--- src/rtl/lsu_pkg.sv ---
// Shared types for the load/store unit: size encodings, FSM states, latched request and the alignment rule.
package lsu_pkg;

  typedef enum logic [1:0] {
    SZ_BYTE = 2'b00,
    SZ_HALF = 2'b01,
    SZ_WORD = 2'b10,
    SZ_RSVD = 2'b11
  } size_t;

  typedef enum logic [2:0] {
    IDLE,
    LD_RD,
    LD_RET,
    ST_WR,
    RMW_RD,
    RMW_WR,
    ERR
  } state_t;

  typedef struct packed {
    logic        store;
    size_t       size;
    logic        isUnsigned;
    logic [31:0] storeData;
  } request_t;

  // A request faults on the reserved size or when it is not naturally aligned.
  function automatic logic isMisaligned(input size_t size, input logic [1:0] addrLow);
    logic bad;
    bad = 1'b0;
    case (size)
      SZ_HALF: bad = addrLow[0];
      SZ_WORD: bad = (addrLow != 2'b00);
      SZ_RSVD: bad = 1'b1;
      default: bad = 1'b0;
    endcase
    return bad;
  endfunction

endpackage

--- src/rtl/load_store_unit_if.sv ---
// Core-side request/response bundle of the load/store unit.
interface load_store_unit_if;
  logic        Req;
  logic        Store;
  logic [1:0]  Size;
  logic        Unsigned;
  logic [31:0] Addr;
  logic [31:0] StoreData;
  logic [31:0] LoadData;
  logic        Done;
  logic        Fault;
  logic        Busy;

  modport master (
    output Req, Store, Size, Unsigned, Addr, StoreData,
    input  LoadData, Done, Fault, Busy
  );

  modport slave (
    input  Req, Store, Size, Unsigned, Addr, StoreData,
    output LoadData, Done, Fault, Busy
  );
endinterface

--- src/rtl/lsu_lane_align.sv ---
// Lane extraction/extension for loads and lane merge for sub-word stores.
// Big-endian lanes by default; define LSU_LITTLE_ENDIAN_EN for little-endian lanes.
module lsu_lane_align
  import lsu_pkg::*;
(
  input  size_t       size,
  input  logic        isUnsigned,
  input  logic [1:0]  byteOffset,
  input  logic [31:0] readWord,
  input  logic [31:0] storeValue,
  output logic [31:0] loadValue,
  output logic [31:0] mergedWord
);

  logic [4:0]  byteShift;
  logic [4:0]  halfShift;
  logic [4:0]  laneShift;
  logic [31:0] shifted;
  logic [31:0] laneMask;

  always_comb begin
`ifdef LSU_LITTLE_ENDIAN_EN
    byteShift = {byteOffset, 3'b000};
    halfShift = byteOffset[1] ? 5'd16 : 5'd0;
`else
    byteShift = {~byteOffset, 3'b000};
    halfShift = byteOffset[1] ? 5'd0 : 5'd16;
`endif
    laneShift = 5'd0;
    laneMask  = 32'hFFFF_FFFF;
    loadValue = readWord;
    shifted   = readWord;
    case (size)
      SZ_BYTE: begin
        laneShift = byteShift;
        shifted   = readWord >> laneShift;
        laneMask  = 32'h0000_00FF << laneShift;
        loadValue = {{24{~isUnsigned & shifted[7]}}, shifted[7:0]};
      end
      SZ_HALF: begin
        laneShift = halfShift;
        shifted   = readWord >> laneShift;
        laneMask  = 32'h0000_FFFF << laneShift;
        loadValue = {{16{~isUnsigned & shifted[15]}}, shifted[15:0]};
      end
      default: ;
    endcase
    mergedWord = (readWord & ~laneMask) | ((storeValue << laneShift) & laneMask);
  end

endmodule

--- src/rtl/load_store_unit.sv ---
// Byte/half/word load-store unit in front of a word-wide data memory; Busy stalls the core per access.
// Lane order set in lsu_lane_align (LSU_LITTLE_ENDIAN_EN selects little-endian).
module load_store_unit
  import lsu_pkg::*;
#(
  parameter int ADDSIZE  = 6,
  parameter int MEMWIDTH = 32
) (
  input  logic               Clock,
  input  logic               Reset,
  load_store_unit_if.slave   core,
  output logic [ADDSIZE-1:0] MemAddress,
  output logic [31:0]        MemWriteData,
  output logic               MemoryRead,
  output logic               MemoryWrite,
  input  logic [31:0]        MemReadData
);

  generate
    if (MEMWIDTH != 32) begin : gBadWidth
      $error("load_store_unit supports MEMWIDTH = 32 only");
    end
  endgenerate

  state_t             state;
  request_t           req;
  logic [ADDSIZE+1:0] reqAddr;
  logic [31:0]        loadReg;
  logic               doneReg;
  logic               faultReg;
  logic [31:0]        loadValue;
  logic [31:0]        mergedWord;

  lsu_lane_align u_align (
    .size       (req.size),
    .isUnsigned (req.isUnsigned),
    .byteOffset (reqAddr[1:0]),
    .readWord   (MemReadData),
    .storeValue (req.storeData),
    .loadValue  (loadValue),
    .mergedWord (mergedWord)
  );

  // Requests are only looked at in IDLE, so a held Req starts exactly one access per acceptance.
  always_ff @(posedge Clock) begin
    if (Reset) begin
      state    <= IDLE;
      req      <= '0;
      reqAddr  <= '0;
      loadReg  <= '0;
      doneReg  <= 1'b0;
      faultReg <= 1'b0;
    end else begin
      doneReg  <= 1'b0;
      faultReg <= 1'b0;
      case (state)
        IDLE: begin
          if (core.Req) begin
            req.store      <= core.Store;
            req.size       <= size_t'(core.Size);
            req.isUnsigned <= core.Unsigned;
            req.storeData  <= core.StoreData;
            reqAddr        <= core.Addr[ADDSIZE+1:0];
            if (isMisaligned(size_t'(core.Size), core.Addr[1:0]))
              state <= ERR;
            else if (!core.Store)
              state <= LD_RD;
            else if (size_t'(core.Size) == SZ_WORD)
              state <= ST_WR;
            else
              state <= RMW_RD;
          end
        end
        LD_RD:  state <= LD_RET;
        LD_RET: begin
          loadReg <= loadValue;
          doneReg <= 1'b1;
          state   <= IDLE;
        end
        ST_WR: begin
          doneReg <= 1'b1;
          state   <= IDLE;
        end
        RMW_RD: state <= RMW_WR;
        RMW_WR: begin
          doneReg <= 1'b1;
          state   <= IDLE;
        end
        ERR: begin
          doneReg  <= 1'b1;
          faultReg <= 1'b1;
          state    <= IDLE;
        end
        default: state <= IDLE;
      endcase
    end
  end

  // Strobes are gated by Reset so a reset cycle can never let the negedge write land.
  always_comb begin
    MemoryRead   = !Reset && (state == LD_RD || state == RMW_RD);
    MemoryWrite  = !Reset && (state == ST_WR || state == RMW_WR);
    MemAddress   = (state == IDLE || state == ERR) ? '0 : reqAddr[ADDSIZE+1:2];
    MemWriteData = '0;
    if (state == ST_WR)
      MemWriteData = req.storeData;
    else if (state == RMW_WR)
      MemWriteData = mergedWord;
  end

  assign core.Busy     = (state != IDLE);
  assign core.LoadData = loadReg;
  assign core.Done     = doneReg;
  assign core.Fault    = faultReg;

endmodule

--- src/flat_wrapper.sv ---
// flat-port wrapper written by rule: the top's interface ports become plain ports
module load_store_unit_flat import lsu_pkg::*;
#(
  parameter int ADDSIZE  = 6,
  parameter int MEMWIDTH = 32
)
  (Clock, Reset, MemAddress, MemWriteData, MemoryRead, MemoryWrite, MemReadData, core_Req, core_Store, core_Size, core_Unsigned, core_Addr, core_StoreData, core_LoadData, core_Done, core_Fault, core_Busy);
  load_store_unit_if core_i ();
  input  logic Clock;
  input  logic Reset;
  output logic [ADDSIZE-1:0] MemAddress;
  output logic [31:0] MemWriteData;
  output logic MemoryRead;
  output logic MemoryWrite;
  input  logic [31:0] MemReadData;
  input wire logic [$bits(core_i.Req)-1:0] core_Req;
  input wire logic [$bits(core_i.Store)-1:0] core_Store;
  input wire logic [$bits(core_i.Size)-1:0] core_Size;
  input wire logic [$bits(core_i.Unsigned)-1:0] core_Unsigned;
  input wire logic [$bits(core_i.Addr)-1:0] core_Addr;
  input wire logic [$bits(core_i.StoreData)-1:0] core_StoreData;
  output wire logic [$bits(core_i.LoadData)-1:0] core_LoadData;
  output wire logic [$bits(core_i.Done)-1:0] core_Done;
  output wire logic [$bits(core_i.Fault)-1:0] core_Fault;
  output wire logic [$bits(core_i.Busy)-1:0] core_Busy;
  assign core_i.Req = core_Req;
  assign core_i.Store = core_Store;
  assign core_i.Size = core_Size;
  assign core_i.Unsigned = core_Unsigned;
  assign core_i.Addr = core_Addr;
  assign core_i.StoreData = core_StoreData;
  assign core_LoadData = core_i.LoadData;
  assign core_Done = core_i.Done;
  assign core_Fault = core_i.Fault;
  assign core_Busy = core_i.Busy;
  load_store_unit #(.ADDSIZE(ADDSIZE), .MEMWIDTH(MEMWIDTH)) u_core (.Clock(Clock), .Reset(Reset), .core(core_i), .MemAddress(MemAddress), .MemWriteData(MemWriteData), .MemoryRead(MemoryRead), .MemoryWrite(MemoryWrite), .MemReadData(MemReadData));
endmodule
--- config.mk ---
export PLATFORM = ihp-sg13g2
export DESIGN_NAME = load_store_unit_flat
export DESIGN_NICKNAME = d
export VERILOG_FILES = /design/src/rtl/lsu_pkg.sv /design/src/rtl/load_store_unit_if.sv /design/src/rtl/lsu_lane_align.sv /design/src/rtl/load_store_unit.sv /design/src/flat_wrapper.sv
export SDC_FILE = /design/constraint.sdc
export NUM_CORES = 1
export LEC_CHECK = 0
export BUFFER_PORTS_ARGS = -buffer_cell sg13g2_buf_2
export CAP_MARGIN = 20
export CORE_UTILIZATION = 50
export DETAILED_ROUTE_END_ITERATION = 16
export PLACE_DENSITY = 0.86
export SLEW_MARGIN = 25
export SYNTH_ARGS = -nofsm -noshare
export SYNTH_HDL_FRONTEND = slang
export SYNTH_HIERARCHICAL = 1
export SYNTH_SLANG_ARGS = --single-unit
--- constraint.sdc ---
create_clock -name Clock -period 1.1 [get_ports Clock]
set_input_delay 0.22 -clock Clock [delete_from_list [all_inputs] [get_ports Clock]]
set_output_delay 0.22 -clock Clock [all_outputs]
set_load 0.02 [all_outputs]
--- ihp-sg13g2_excerpts/config.mk ---
# Excerpt of ihp-sg13g2/config.mk
# A value set with ?= is a default, which the design's own settings replace.
export DONT_USE_CELLS += \
sg13g2_lgcp_1 \
sg13g2_sighold \
sg13g2_slgcp_1 \
sg13g2_dfrbp_2
export CORE_MARGIN ?= 17.5
export PLACE_DENSITY ?= 0.65
export MIN_ROUTING_LAYER    ?= Metal2
export MAX_ROUTING_LAYER    ?= Metal5
--- ihp-sg13g2_excerpts/tech.lef ---
# Excerpt of ihp-sg13g2/lef/sg13g2_tech.lef
LAYER Metal1
  TYPE ROUTING ;
  DIRECTION HORIZONTAL ;
  PITCH 0.42 ;
  WIDTH 0.16 ;
END Metal1
LAYER Metal2
  TYPE ROUTING ;
  DIRECTION VERTICAL ;
  PITCH 0.48 ;
  WIDTH 0.20 ;
END Metal2
LAYER Metal3
  TYPE ROUTING ;
  DIRECTION HORIZONTAL ;
  PITCH 0.42 ;
  WIDTH 0.20 ;
END Metal3
LAYER Metal4
  TYPE ROUTING ;
  DIRECTION VERTICAL ;
  PITCH 0.48 ;
  WIDTH 0.20 ;
END Metal4
LAYER Metal5
  TYPE ROUTING ;
  DIRECTION HORIZONTAL ;
  PITCH 0.42 ;
  WIDTH 0.20 ;
END Metal5
# Excerpt of ihp-sg13g2/lef/sg13g2_stdcell.lef
SITE CoreSite
  CLASS CORE ;
  SIZE 0.48 BY 3.78 ;
END CoreSite
--- ihp-sg13g2_excerpts/setRC.tcl ---
# Excerpt of ihp-sg13g2/setRC.tcl
# Resistance in kohm and capacitance in pF, per um of wire. Final timing uses extracted values instead.
set_layer_rc -layer Metal2 -resistance 2.53519E-03 -capacitance 1.69121E-04
set_layer_rc -layer Metal3 -resistance 1.54329E-03 -capacitance 1.82832E-04
set_layer_rc -layer Metal4 -resistance 6.31424E-04 -capacitance 1.66454E-04
set_layer_rc -layer Metal5 -resistance 6.84051E-04 -capacitance 8.57431E-05
set_wire_rc -signal -resistance 2.07259E-03 -capacitance 1.73072E-04
set_wire_rc -clock -resistance 2.48603E-03 -capacitance 1.44812E-04
--- ihp-sg13g2_excerpts/cells.lib ---
/* Excerpt of the cell library that the flow read, with its values unchanged. It holds, for a
   selection of cell families, the type with the most total area after synthesis of run 1. It also
   covers part of the worst setup path after layout of run 1. Some of that path's arcs have their
   delay table, with only the index points near the path's slews and loads. Other cells, attributes
   and tables are omitted. */
/* ihp-sg13g2/lib/sg13g2_stdcell_typ_1p20V_25C.lib */
library (sg13g2_stdcell_typ_1p20V_25C) {
  delay_model : table_lookup;
  capacitive_load_unit (1,pf);
  leakage_power_unit : "1pW";
  time_unit : "1ns";
  voltage_unit : "1V";
  input_threshold_pct_fall : 50;
  input_threshold_pct_rise : 50;
  nom_temperature : 25;
  nom_voltage : 1.2;
  output_threshold_pct_fall : 50;
  output_threshold_pct_rise : 50;
  slew_lower_threshold_pct_fall : 20;
  slew_lower_threshold_pct_rise : 20;
  slew_upper_threshold_pct_fall : 80;
  slew_upper_threshold_pct_rise : 80;
  operating_conditions (sg13g2_stdcell_typ_1p20V_25C) {
    process : 1;
    temperature : 25;
    voltage : 1.2;
  }
  lu_table_template (TIMING_DELAY_7x7ds1) {
    variable_1 : input_net_transition;
    variable_2 : total_output_net_capacitance;
  }
  cell (sg13g2_dfrbpq_1) {
    area : 48.9888;
    cell_leakage_power : 510.516;
    pin (Q) {
      direction : "output";
      function : "IQ";
    }
    pin (CLK) {
      direction : "input";
      capacitance : 0.00276968;
    }
    pin (D) {
      direction : "input";
      capacitance : 0.00141962;
    }
    pin (RESET_B) {
      direction : "input";
      capacitance : 0.00508666;
    }
    ff (IQ,IQN) {
      clear : "RESET_B'";
      clocked_on : "CLK";
      next_state : "D";
    }
  }
  cell (sg13g2_dfrbpq_2) {
    area : 50.8032;
    pin (Q) {
      direction : "output";
      function : "IQ";
      timing () {
        related_pin : "CLK";
        timing_sense : non_unate;
        timing_type : rising_edge;
        cell_fall (TIMING_DELAY_7x7ds1) {
          index_1 ("0.0186, 0.0966");
          index_2 ("0.001, 0.0468");
          values ( \
            "0.166796, 0.229169", \
            "0.204373, 0.266674" \
          );
        }
      }
    }
    pin (CLK) {
      direction : "input";
      capacitance : 0.00277906;
    }
    pin (D) {
      direction : "input";
      capacitance : 0.00142328;
    }
    pin (RESET_B) {
      direction : "input";
      capacitance : 0.00513072;
    }
    ff (IQ,IQN) {
      clear : "RESET_B'";
      clocked_on : "CLK";
      next_state : "D";
    }
  }
  cell (sg13g2_inv_1) {
    area : 5.4432;
    pin (Y) {
      direction : "output";
      function : "!(A)";
      timing () {
        related_pin : "A";
        timing_sense : negative_unate;
        timing_type : combinational;
        cell_fall (TIMING_DELAY_7x7ds1) {
          index_1 ("0.0186, 0.0966, 0.174");
          index_2 ("0.001, 0.0234");
          values ( \
            "0.0198838, 0.0721482", \
            "0.0396842, 0.11785", \
            "0.0504068, 0.151895" \
          );
        }
      }
    }
    pin (A) {
      direction : "input";
      capacitance : 0.00286745;
    }
  }
  cell (sg13g2_mux2_1) {
    area : 18.144;
    cell_leakage_power : 246.339;
    pin (X) {
      direction : "output";
      function : "(!S*A0)+(S*A1)";
    }
    pin (A0) {
      direction : "input";
      capacitance : 0.00278055;
    }
    pin (A1) {
      direction : "input";
      capacitance : 0.00288461;
    }
    pin (S) {
      direction : "input";
      capacitance : 0.00505031;
    }
  }
  cell (sg13g2_nand2b_1) {
    area : 9.072;
    pin (Y) {
      direction : "output";
      function : "!(!A_N*B)";
      timing () {
        related_pin : "A_N";
        timing_sense : positive_unate;
        timing_type : combinational;
        cell_fall (TIMING_DELAY_7x7ds1) {
          index_1 ("0.0186, 0.0966");
          index_2 ("0.001, 0.0234, 0.039");
          values ( \
            "0.0626503, 0.158686, 0.222765", \
            "0.0948581, 0.191487, 0.25572" \
          );
        }
      }
    }
    pin (A_N) {
      direction : "input";
      capacitance : 0.00224218;
    }
    pin (B) {
      direction : "input";
      capacitance : 0.00302537;
    }
  }
  cell (sg13g2_nand3_1) {
    area : 9.072;
    cell_leakage_power : 87.1848;
    pin (Y) {
      direction : "output";
      function : "!(A*B*C)";
    }
    pin (A) {
      direction : "input";
      capacitance : 0.00287977;
    }
    pin (B) {
      direction : "input";
      capacitance : 0.00300949;
    }
    pin (C) {
      direction : "input";
      capacitance : 0.00297917;
    }
  }
  cell (sg13g2_nor2b_1) {
    area : 9.072;
    cell_leakage_power : 130.258;
    pin (Y) {
      direction : "output";
      function : "!(A+!B_N)";
    }
    pin (A) {
      direction : "input";
      capacitance : 0.00292348;
    }
    pin (B_N) {
      direction : "input";
      capacitance : 0.00226593;
    }
  }
  cell (sg13g2_o21ai_1) {
    area : 9.072;
    cell_leakage_power : 126.64;
    pin (Y) {
      direction : "output";
      function : "!((A1+A2)*B1)";
      timing () {
        related_pin : "A2";
        timing_sense : negative_unate;
        timing_type : combinational;
        cell_rise (TIMING_DELAY_7x7ds1) {
          index_1 ("0.0186, 0.0966, 0.174");
          index_2 ("0.001, 0.0234");
          values ( \
            "0.0584838, 0.216364", \
            "0.0878974, 0.251992", \
            "0.108542, 0.286795" \
          );
        }
      }
    }
    pin (A1) {
      direction : "input";
      capacitance : 0.00337155;
    }
    pin (A2) {
      direction : "input";
      capacitance : 0.0033406;
    }
    pin (B1) {
      direction : "input";
      capacitance : 0.00320963;
    }
  }
}
Cells and area after synthesis of run 1, for the excerpt's cell types.
Cells by type: dfrbpq_1 (count 80, area of all instances 3919.1 sq um); mux2_1 (count 92, area of all instances 1669.2 sq um); o21ai_1 (count 103, area of all instances 934.4 sq um); nor2b_1 (count 95, area of all instances 861.8 sq um); nand3_1 (count 66, area of all instances 598.8 sq um); inv_1 (count 41, area of all instances 223.2 sq um); nand2b_1 (count 24, area of all instances 217.7 sq um); other types (26) (count 228, area of all instances 2336.2 sq um); all cells (count 729, area of all instances 10760.5 sq um).

Cell delays on the worst setup path of the routed design of run 1. Loads are pin plus wire capacitance. Wire resistance can move a delay away from a plain table lookup.

Path type: flip-flop to output port. Launch clock arrival: 0.2942 ns.

Arcs: dfrbpq_2 (timing arc CLK->Q, edges rise->fall, input wire delay 0.0000 ns, input slew 0.0289 ns, fanout 5, output load 0.0230 pF, arc delay 0.2016 ns, output arrival 0.4958 ns); buf_1 (timing arc A->X, edges fall->fall, input wire delay 0.0002 ns, input slew 0.0477 ns, fanout 1, output load 0.0064 pF, arc delay 0.0784 ns, output arrival 0.5744 ns); nand2b_1 (timing arc A_N->Y, edges fall->fall, input wire delay 0.0001 ns, input slew 0.0299 ns, fanout 2, output load 0.0180 pF, arc delay 0.1401 ns, output arrival 0.7146 ns); a21oi_2 (timing arc A1->Y, edges fall->rise, input wire delay 0.0003 ns, input slew 0.1196 ns, fanout 3, output load 0.0213 pF, arc delay 0.1364 ns, output arrival 0.8514 ns); buf_1 (timing arc A->X, edges rise->rise, input wire delay 0.0002 ns, input slew 0.1123 ns, fanout 1, output load 0.0076 pF, arc delay 0.1067 ns, output arrival 0.9583 ns); mux2_1 (timing arc S->X, edges rise->rise, input wire delay 0.0001 ns, input slew 0.0424 ns, fanout 1, output load 0.0042 pF, arc delay 0.1007 ns, output arrival 1.0590 ns); inv_1 (timing arc A->Y, edges rise->fall, input wire delay 0.0000 ns, input slew 0.0383 ns, fanout 1, output load 0.0075 pF, arc delay 0.0420 ns, output arrival 1.1010 ns); o21ai_1 (timing arc A2->Y, edges fall->rise, input wire delay 0.0001 ns, input slew 0.0320 ns, fanout 1, output load 0.0166 pF, arc delay 0.1740 ns, output arrival 1.2751 ns); buf_2 (timing arc A->X, edges rise->rise, input wire delay 0.0004 ns, input slew 0.1918 ns, fanout 1, output load 0.0248 pF, arc delay 0.1596 ns, output arrival 1.4351 ns).

Data arrival time: 1.4355 ns. Required time: 0.8800 ns. Slack: -0.5555 ns.

==> results of run 1 <==
-- path summary, 6_finish.rpt --
path / startpoint / slack (ps) / to / depth (start not counted)
max: u_core/req[33]$_SDFFE_PP0P_ / -560 / MemWriteData[15] / 8
min: core_Req / 140 / u_core/state[0]$_SDFFE_PP0P_ / 3
max reg2reg: u_core/reqAddr[0]$_SDFFE_PP0P_ / -340 / u_core/core.LoadData[26]$_SDFFE_PP0P_ / 11
min reg2reg: u_core/core.LoadData[9]$_SDFFE_PP0P_ / 310 / u_core/core.LoadData[9]$_SDFFE_PP0P_ / 2
-- metrics by stage --
step / instances / TNS, ps / util (%) / power (µW)
floorplan: 808 / -2850 / - / 6010
global placement: 1056 / -6650 / 64.0 / 6650
detailed placement: 1057 / -7800 / 64.0 / 6720
CTS: 1110 / -19590 / 71.1 / 10400
global route: 1124 / -31070 / 73.3 / 11100
finish: 1124 / -25300 / 73.3 / 10700
-- power by group --
part	internal (µW)	total [µW]	switching, µW
clock	2330	3380	1050
sequential	4250	4380	129
combinational	1540	2970	1440
total	8120	10700	2620
-- cell families after synthesis --
family,count (synthesis),synth area share (%)
compound gates,177,15.7
xor+xnor,2,0.270
buf+inv,109,9.70
flops,80,36.4
mux,92,15.5
other cells,1,0.0674
simple gates,268,22.3
-- cells in the final DEF, fill, tap and decap left out, types with 2 or more instances in the layout --
cell type,n
buf_8,38
and2_1,2
inv_2,18
buf_16,24
a21o_1,9
inv_1,24
mux2_1,91
nand2b_1,22
or3_1,7
buf_4,11
nand2_2,3
nor2_1,18
a22oi_1,19
nor2b_1,94
a21oi_2,9
nand3_1,66
buf_1,117
nor2_2,5
tiehi,80
dfrbpq_2,7
dfrbpq_1,73
o21ai_1,103
nor3_1,4
a21oi_1,37
nor3_2,9
buf_2,193
or2_1,4
nor2b_2,2
nand2_1,27
nand2b_2,3
-- per-layer routing --
metal   vias to the layer above  global-route usage, %  wire (µm)
Metal5                        -                      0        148
Metal4                       25                   2.53       5050
Metal3                      650                   17.3      13000
Metal2                     3197                   32.0      15800
Metal1                     3256                      -          -
-- worst max-delay path, cell delays in order (launching register included) --
cell,delay [ps]
dfrbpq_2,200
buf_1,80
nand2b_1,140
a21oi_2,140
buf_1,110
mux2_1,100
inv_1,40
o21ai_1,170
buf_2,160
-- registers in the layout (all words and copies together), names as in the netlist --
| register | cells |
|---|---|
| u_core/reqAddr | 8 |
| u_core/state | 3 |
| u_core/core.LoadData | 32 |
| u_core/core.Done | 1 |
| u_core/core.Fault | 1 |
| u_core/req | 35 |
-- timing repair --
action / 4_1_cts / 5_1_grt
pin swaps: 37 / 38
gates resized for setup: 69 / 55
endpoints found under the setup margin: 77 / 113
setup buffers: 28 / 17
-- cell type report --
| type | instances | area [µm²] |
|---|---|---|
| tie | 80 | 581 |
| sequential | 80 | 3930 |
| clock buffer | 32 | 858 |
| fill | 882 | 5600 |
| inverter | 42 | 261 |
| multi-input combinational | 539 | 5910 |
| timing repair buffer | 351 | 3890 |
==> impl_metrics.json, run 1 <==
{
  "drv_cap": 0,
  "crit_fanout": 5,
  "cts_max_level": 4,
  "dieHeight_um": 182,
  "synth_area_um2": 10800,
  "yosysTopAreaCellShare_pct": 36.4,
  "finalCritPeriodShare_pct": 150,
  "stdcell_area_um2": 15400,
  "grt_max_degree": 17,
  "grt_pass1_wl_um": 46300,
  "status": "finished with violations",
  "synth_seq_area_share_pct": 36.4,
  "ys_top_cells_by_area": "dfrbpq_1, mux2_1, o21ai_1",
  "ioPinCount": 178,
  "hp-class": "input port to register",
  "core_area_um2": 21000,
  "dp_hpwl_um": 22400,
  "max_freq_mhz": 604,
  "port_buffers": 153,
  "synth_common_cells": "o21ai_1, nor2b_1, mux2_1, dfrbpq_1, nand3_1",
  "final_nets": 1214,
  "critPathRequiredTime_ps": 880,
  "worstPathArrival_ps": 1440,
  "hold_viol": 0,
  "cts_tree": "done",
  "drt_iter0_drc": 795,
  "post-synth-top-area-cell": "dfrbpq_1",
  "dominantRegCellSynth": "dfrbpq_1",
  "die_w_um": 182,
  "grt.total_usage_pct": 12.5,
  "cts.path.max_buffers": 2,
  "syn_inst": 729,
  "fin_ws_ps": -555,
  "p_per_area_nw_per_um2": 696,
  "cts_root_buf": "buf_8",
  "p_leak_uw": 0.500,
  "areaGrowthSynthToFinish_pct": 43.3,
  "drt-wirelength-per-cell_um": 30.2,
  "ant_nets": 0,
  "clk_pin_slew_ps": 30,
  "drv_fanout": 1,
  "whs_ps": 139,
  "drc": 0,
  "dieArea_um2": 33000,
  "final-setup-viol-count": 92,
  "ir_drop_mv": 18.2,
  "max-slew-margin-rel_pct": 88.2,
  "postCtsHoldBufs": 0,
  "ys_warn_count": 5,
  "wl_um": 33900,
  "critPathKind": "register to output port",
  "grt-ovfl-total": 0,
  "place_congestion": 0.527,
  "initial_core_util_pct": 51.2,
  "dp_slack_ps": -173,
  "insertion_delay_ps": 300,
  "drive_gt1_share_pct": 28.7,
  "rows": 38,
  "critical_path.startpoint_type": "register",
  "clock_skew_ps": 2.87,
  "yosys.cell_types.count": 33,
  "synth_seq_cells": 80,
  "cts_sinks": 80,
  "worstMarginPinSlew_ps": 297,
  "dpl_cell_area_um2": 13500,
  "period_needed_ps": 1660,
  "rsz0062_at_grt": "true",
  "slew_viol_final": 0,
  "violations": "fanout limit, setup timing",
  "dr.pass1.iters": 5,
  "syn_avg_cell_area_um2": 14.8,
  "grt_pass1_vias": 6560,
  "post_drt_via_cell_ratio": 6.34,
  "num_antenna_cells": 0,
  "tapCellCount": 0,
  "endpoint_kind": "output port",
  "vias": 7128,
  "numCtsBuffers": 17,
  "synth_most_common_cell": "o21ai_1",
  "antenna_found_initial": 0
}
No activity file was read; power rests on OpenSTA's default activity.
==> run 2, diff against run 1 <==
--- a/config.mk
+++ b/config.mk
@@ -9,6 +9,7 @@
 export CAP_MARGIN = 20
 export CORE_UTILIZATION = 50
 export DETAILED_ROUTE_END_ITERATION = 16
+export MAX_ROUTING_LAYER = Metal4
 export PLACE_DENSITY = 0.86
 export SLEW_MARGIN = 25
 export SYNTH_ARGS = -nofsm -noshare
==> constraint.sdc (replaced) <==
create_clock -name Clock -period 1.1 [get_ports Clock]
set_input_delay 0.11 -clock Clock [delete_from_list [all_inputs] [get_ports Clock]]
set_output_delay 0.11 -clock Clock [all_outputs]
set_load 0.02 [all_outputs]
==> run 2 against run 1 <==
Against the previous run:
- via count rose by 1.6%
- first-iteration DRC count fell by 9.8%
- worst setup slack improved by 96 ps
- worst hold slack got worse by 68 ps
- power rose by 0.93%
- register-to-register slack improved by 20 ps
- the run still ends with fanout limit, setup timing unresolved
- die area did not move
- critical path type unchanged
==> impl_metrics.json, run 2 (synthesized netlist as in run 1, its figures left out) <==
{
  "worstPathArrival_ps": 1450,
  "top_register": "u_core/req",
  "final-setup-viol-count": 95,
  "crit_fanout": 4,
  "max_freq_mhz": 641,
  "antenna_found_initial": 0,
  "grt_pass1_vias": 6730,
  "mostFrequentLayoutCell": "buf_2",
  "tapCellCount": 0,
  "p_per_area_nw_per_um2": 694,
  "critical_path.startpoint_type": "register",
  "grt_max_degree": 17,
  "insertion_delay_ps": 300,
  "rsz0062_at_grt": "true",
  "grt.total_usage_pct": 17.7,
  "port_buffers": 153,
  "wl_metal3_um": 13900,
  "status": "finished with violations",
  "dr.pass1.iters": 5,
  "mostFrequentLayoutCells": "buf_2, buf_1, o21ai_1",
  "grt-ovfl-total": 0,
  "drc": 0,
  "drive_gt1_share_pct": 30.8,
  "ioPinCount": 178,
  "reg2reg_depth": 11,
  "hold_viol": 0,
  "period_needed_ps": 1560,
  "critPathRequiredTime_ps": 990,
  "cts.path.max_buffers": 2,
  "grt_pass1_wl_um": 47500,
  "cts_tree": "done",
  "drt_iter0_drc": 717,
  "max-slew-margin-rel_pct": 88.7,
  "clock_skew_ps": 4.50,
  "place_congestion": 0.641,
  "dp.cells": 1043,
  "areaGrowthSynthToFinish_pct": 45.2,
  "dp_hpwl_um": 22300,
  "largest_register_ff_count": 35,
  "vias": 7243,
  "hold_depth": 3,
  "multi_input_area_um2": 5980,
  "final_nets": 1205,
  "whs_ps": 70.5,
  "cts_root_buf": "buf_8",
  "slew_viol_final": 0,
  "drv_cap": 0,
  "rows": 38,
  "drt-wirelength-per-cell_um": 31.6,
  "layout.cells.non_filler": 1115,
  "worstMarginPinSlew_ps": 282,
  "die_w_um": 182,
  "regArea_um2": 3930,
  "wl_um": 35200,
  "drv_fanout": 1,
  "clk_pin_slew_ps": 30,
  "num_antenna_cells": 0,
  "endpoint_kind": "output port",
  "fin_ws_ps": -460,
  "fill_cells": 845,
  "initial_core_util_pct": 51.2,
  "ir_drop_mv": 7.19,
  "cts_max_level": 4,
  "dpl_cell_area_um2": 13300,
  "stdcell_area_um2": 15600,
  "finalCritPeriodShare_pct": 142,
  "hp-class": "input port to register",
  "p_leak_uw": 0.499,
  "ant_nets": 0,
  "cts_sinks": 80,
  "wl_metal2_um": 16200,
  "violations": "fanout limit, setup timing",
  "dieArea_um2": 33000,
  "numCtsBuffers": 17,
  "dieHeight_um": 182,
  "critPathKind": "register to output port",
  "core_area_um2": 21000,
  "dr_wl_metal4_um": 5100,
  "post_drt_via_cell_ratio": 6.50
}
## run 2: cell count changes in the layout (fill, tap and decap cells not counted), moves of 4 or more
cell     change
inv_1        -4
buf_16       +6
nand2_2     +10
nand2_1     -10
buf_4        -5
inv_2        +4
buf_1        -9
## run 2: power breakdown
part / internal, µW / switching, µW
clock: 2330 / 1040
sequential: 4260 / 144
combinational: 1590 / 1490
## run 2: final cells by class
cell class                      instances  area share (%)
Multi-Input combinational cell        539            38.3
Timing Repair Buffer                  342            25.6
Tie cell                               80            3.72
Inverter                               42            1.72
Clock buffer                           32            5.49
Sequential cell                        80            25.2
## run 2: path summary, 6_finish.rpt
| path | startpoint | endpoint | slack, ps |
|---|---|---|---|
| setup reg to reg | u_core/reqAddr[1]$_SDFFE_PP0P_ | u_core/core.LoadData[21]$_SDFFE_PP0P_ | -320 |
| hold / removal | core_Addr[4] | u_core/reqAddr[4]$_SDFFE_PP0P_ | 70 |
| hold reg to reg | u_core/core.LoadData[13]$_SDFFE_PP0P_ | u_core/core.LoadData[13]$_SDFFE_PP0P_ | 300 |
| setup / recovery | u_core/req[34]$_SDFFE_PP0P_ | MemWriteData[26] | -460 |
## run 2: critical path, stage by stage (launching register included)
cell	delay, ps
dfrbpq_2	210
buf_8	90
nor2b_2	90
o21ai_1	140
a21oi_2	100
o21ai_1	170
inv_1	70
o21ai_1	140
buf_2	140
## run 2: stage by stage
step	setup TNS, ps	util, %	worst slack, ps	power, µW
final	-21780	74.3	-460	10800
after global routing	-27840	74.3	-524	11100
after CTS	-13600	70.9	-373	10300
after detailed placement	-5850	63.3	-146	6670
after global placement	-2870	63.2	-100	6610
after floorplan	-428	-	-109	5990
## run 2: layer usage
metal / share of wire [%] / up-vias / GRT usage, %
Metal1: - / 3235 / -
Metal2: 46 / 3354 / 31.8
Metal4: 14 / 0 / 3.30
Metal5: 0 / - / -
Metal3: 39 / 654 / 18.0
## run 2: what timing repair did
| action | in CTS | in global routing |
|---|---|---|
| gates resized for setup | 88 | 85 |
| pin swaps | 65 | 49 |
| hold buffers | 1 | 0 |
| setup endpoints to repair | 71 | 115 |
| setup buffers | 28 | 18 |
| endpoints found under the hold margin | 1 | 0 |
==> run 3, diff against run 2 <==
--- a/config.mk
+++ b/config.mk
@@ -7,10 +7,12 @@
 export LEC_CHECK = 0
 export BUFFER_PORTS_ARGS = -buffer_cell sg13g2_buf_2
 export CAP_MARGIN = 20
+export CORE_ASPECT_RATIO = 1.75
 export CORE_UTILIZATION = 50
 export DETAILED_ROUTE_END_ITERATION = 16
 export MAX_ROUTING_LAYER = Metal4
 export PLACE_DENSITY = 0.86
+export SKIP_LAST_GASP = 1
 export SLEW_MARGIN = 25
 export SYNTH_ARGS = -nofsm -noshare
 export SYNTH_HDL_FRONTEND = slang
==> constraint.sdc (replaced) <==
create_clock -name Clock -period 1.4 [get_ports Clock]
set_input_delay 0.14 -clock Clock [delete_from_list [all_inputs] [get_ports Clock]]
set_output_delay 0.14 -clock Clock [all_outputs]
set_load 0.02 [all_outputs]
==> run 3 against run 2 <==
Against the previous run:
- the run still ends with fanout limit, setup timing unresolved
- worst setup slack improved by 220 ps
- clock power fell by 27%
- sequential power fell by 22%
- register-to-register slack gained 370 ps
- critical endpoint is now MemWriteData[1]
- largest cell class unchanged
- highest routed layer unchanged
==> impl_metrics.json, run 3 (synthesized netlist as in run 1, its figures left out) <==
{
  "status": "finished with violations",
  "violations": "fanout limit, setup timing",
  "ant_nets": 0,
  "post_drt_via_cell_ratio": 6.13,
  "drt-wirelength-per-cell_um": 28.0,
  "drv_fanout": 1,
  "die_w_um": 146,
  "num_antenna_cells": 0,
  "grtUsagemetal3_pct": 14.7,
  "dieArea_um2": 33400,
  "seqPwrFrac_pct": 44.4,
  "ioPinCount": 178,
  "critical_path.startpoint_type": "register",
  "switching_share_pct": 23.6,
  "clk_pin_slew_ps": 30,
  "largest_register_ff_count": 35,
  "numCtsBuffers": 17,
  "pwr-share-clk_pct": 31.8,
  "final-setup-viol-count": 32,
  "tapCellCount": 0,
  "fin_ws_ps": -239,
  "drv_cap": 0,
  "max-slew-margin-rel_pct": 89.7,
  "grt-ovfl-total": 0,
  "tns_ps": -4330,
  "cp_top_family": "buffers and inverters",
  "areaGrowthSynthToFinish_pct": 30.3,
  "p_per_area_nw_per_um2": 554,
  "pwr-share-comb_pct": 23.8,
  "grt_use_metal4_pct": 3.49,
  "dieHeight_um": 229,
  "top_register": "u_core/req",
  "period_needed_ps": 1640,
  "cts_sinks": 80,
  "finalCritPeriodShare_pct": 117,
  "grt_pass1_vias": 6062,
  "mostFrequentLayoutCells": "buf_2, o21ai_1, nor2b_1",
  "max_freq_mhz": 610,
  "power_switching_uw": 1840,
  "slowest_stage": "dfrbpq_2",
  "p_leak_uw": 0.528,
  "insertion_delay_ps": 310,
  "worst_path_largest_cell_delay_ps": 210,
  "clock_skew_ps": 13.5,
  "worstPathArrival_ps": 1500,
  "endpoint_kind": "output port",
  "vias": 6423,
  "grtUsagemetal2_pct": 31.2,
  "path_cells": "buf_8, inv_4, o21ai_1, buf_4, mux2_1, inv_2, o21ai_1, buf_2",
  "cts.path.max_buffers": 2,
  "critPathRequiredTime_ps": 1260,
  "wl_um": 29300,
  "drt_iter0_drc": 571,
  "slew_viol_final": 0,
  "total_power_uw": 7770,
  "rsz0062_at_grt": "true",
  "hp-class": "input port to register",
  "place_congestion": 0.701,
  "grt.total_usage_pct": 16.3,
  "grt.busiest_layer": "Metal2",
  "postCtsHoldBufs": 0,
  "grt_max_degree": 17,
  "cpMostUsedCell": "o21ai_1",
  "core_area_um2": 20900,
  "worstMarginPinSlew_ps": 257,
  "final_nets": 1153,
  "drc": 0,
  "grt_pass1_wl_um": 42400,
  "dp_hpwl_um": 22300,
  "ir_drop_mv": 7.38,
  "cts_root_buf": "buf_8",
  "rows": 50,
  "critPathKind": "register to output port",
  "dp_slack_ps": 16.6,
  "antenna_found_initial": 0,
  "crit_fanout": 8,
  "cts_max_level": 4,
  "hold_viol": 0,
  "intPower_uw": 5930,
  "critPathBufInv": 5,
  "initial_core_util_pct": 51.6,
  "port_buffers": 153,
  "mostFrequentLayoutCell": "buf_2",
  "cts_tree": "done",
  "dr.pass1.iters": 5,
  "drive_gt1_share_pct": 24.3
}
[run 3: cell count changes in the layout (fill, tap and decap cells not counted), moves of 3 or more]
| cell | previous run | this run |
|---|---|---|
| buf_4 | 6 | 9 |
| a21oi_1 | 35 | 42 |
| buf_16 | 30 | 16 |
| a21oi_2 | 11 | 4 |
| buf_8 | 37 | 10 |
| nand2_2 | 13 | 1 |
| nor2b_2 | 4 | 1 |
| inv_2 | 22 | 11 |
| nor2b_1 | 92 | 95 |
| buf_2 | 192 | 179 |
| buf_1 | 108 | 93 |
| inv_1 | 20 | 30 |
| nand2_1 | 17 | 29 |
[run 3: power groups by stage]
| stage | Sequential (µW) | Clock [µW] | Combinational [µW] |
|---|---|---|---|
| finish | 3450 | 2470 | 1850 |
| floorplan | 3460 | 0 | 1250 |
| global route | 3460 | 2590 | 1990 |
| CTS | 3440 | 2480 | 1750 |
| detailed placement | 3470 | 0 | 1660 |
| global placement | 3460 | 0 | 1630 |
[run 3: cell type report]
type,count,area [µm²]
timing repair buffer,290,2640
sequential,80,3930
clock buffer,17,749
tie,80,581
fill,1029,6840
multi-input combinational,539,5870
inverter,42,254
[run 3: path summary, 6_finish.rpt]
check,start,to,slack (ps),cells after the start
hold reg to reg,u_core/core.LoadData[17]$_SDFFE_PP0P_,u_core/core.LoadData[17]$_SDFFE_PP0P_,300,2
setup / recovery,u_core/reqAddr[1]$_SDFFE_PP0P_,MemWriteData[1],-240,8
setup reg to reg,u_core/reqAddr[0]$_SDFFE_PP0P_,u_core/core.LoadData[30]$_SDFFE_PP0P_,50,8
hold / removal,core_Req,u_core/state[0]$_SDFFE_PP0P_,40,3
[run 3: what timing repair did]
item                                    CTS  global route
gates resized for setup                  28            27
pin swaps                                25            13
endpoints found under the hold margin     0             0
setup buffers                            16             7
endpoints found under the setup margin   34            61
[run 3: per-stage QoR]
step / instances / hold WS [ps] / utilization (%) / area (µm²)
after detailed placement: 1010 / 296 / 61.7 / 12900
after CTS: 1043 / 20.7 / 66.6 / 13900
after global placement: 1009 / 294 / 61.7 / 12900
final: 1048 / 45.0 / 67.2 / 14000
after floorplan: 808 / 245 / - / 11300
after global routing: 1048 / 33.2 / 67.2 / 14000
[run 3: worst reg2reg max path: stages (launching register included)]
cell and delay [ps]:
dfrbpq_2 230, buf_2 140, mux2_2 180, a22oi_1 100
nand2b_2 180, buf_4 120, o21ai_1 50, nand3_1 130
a21oi_1 100
[run 3: routing by layer]
layer / share of wire [%] / routed length [µm] / vias up
Metal5: 0 / 0 / -
Metal2: 48 / 14200 / 2832
Metal1: - / - / 3125
Metal3: 37 / 10900 / 466
Metal4: 14 / 4190 / 0
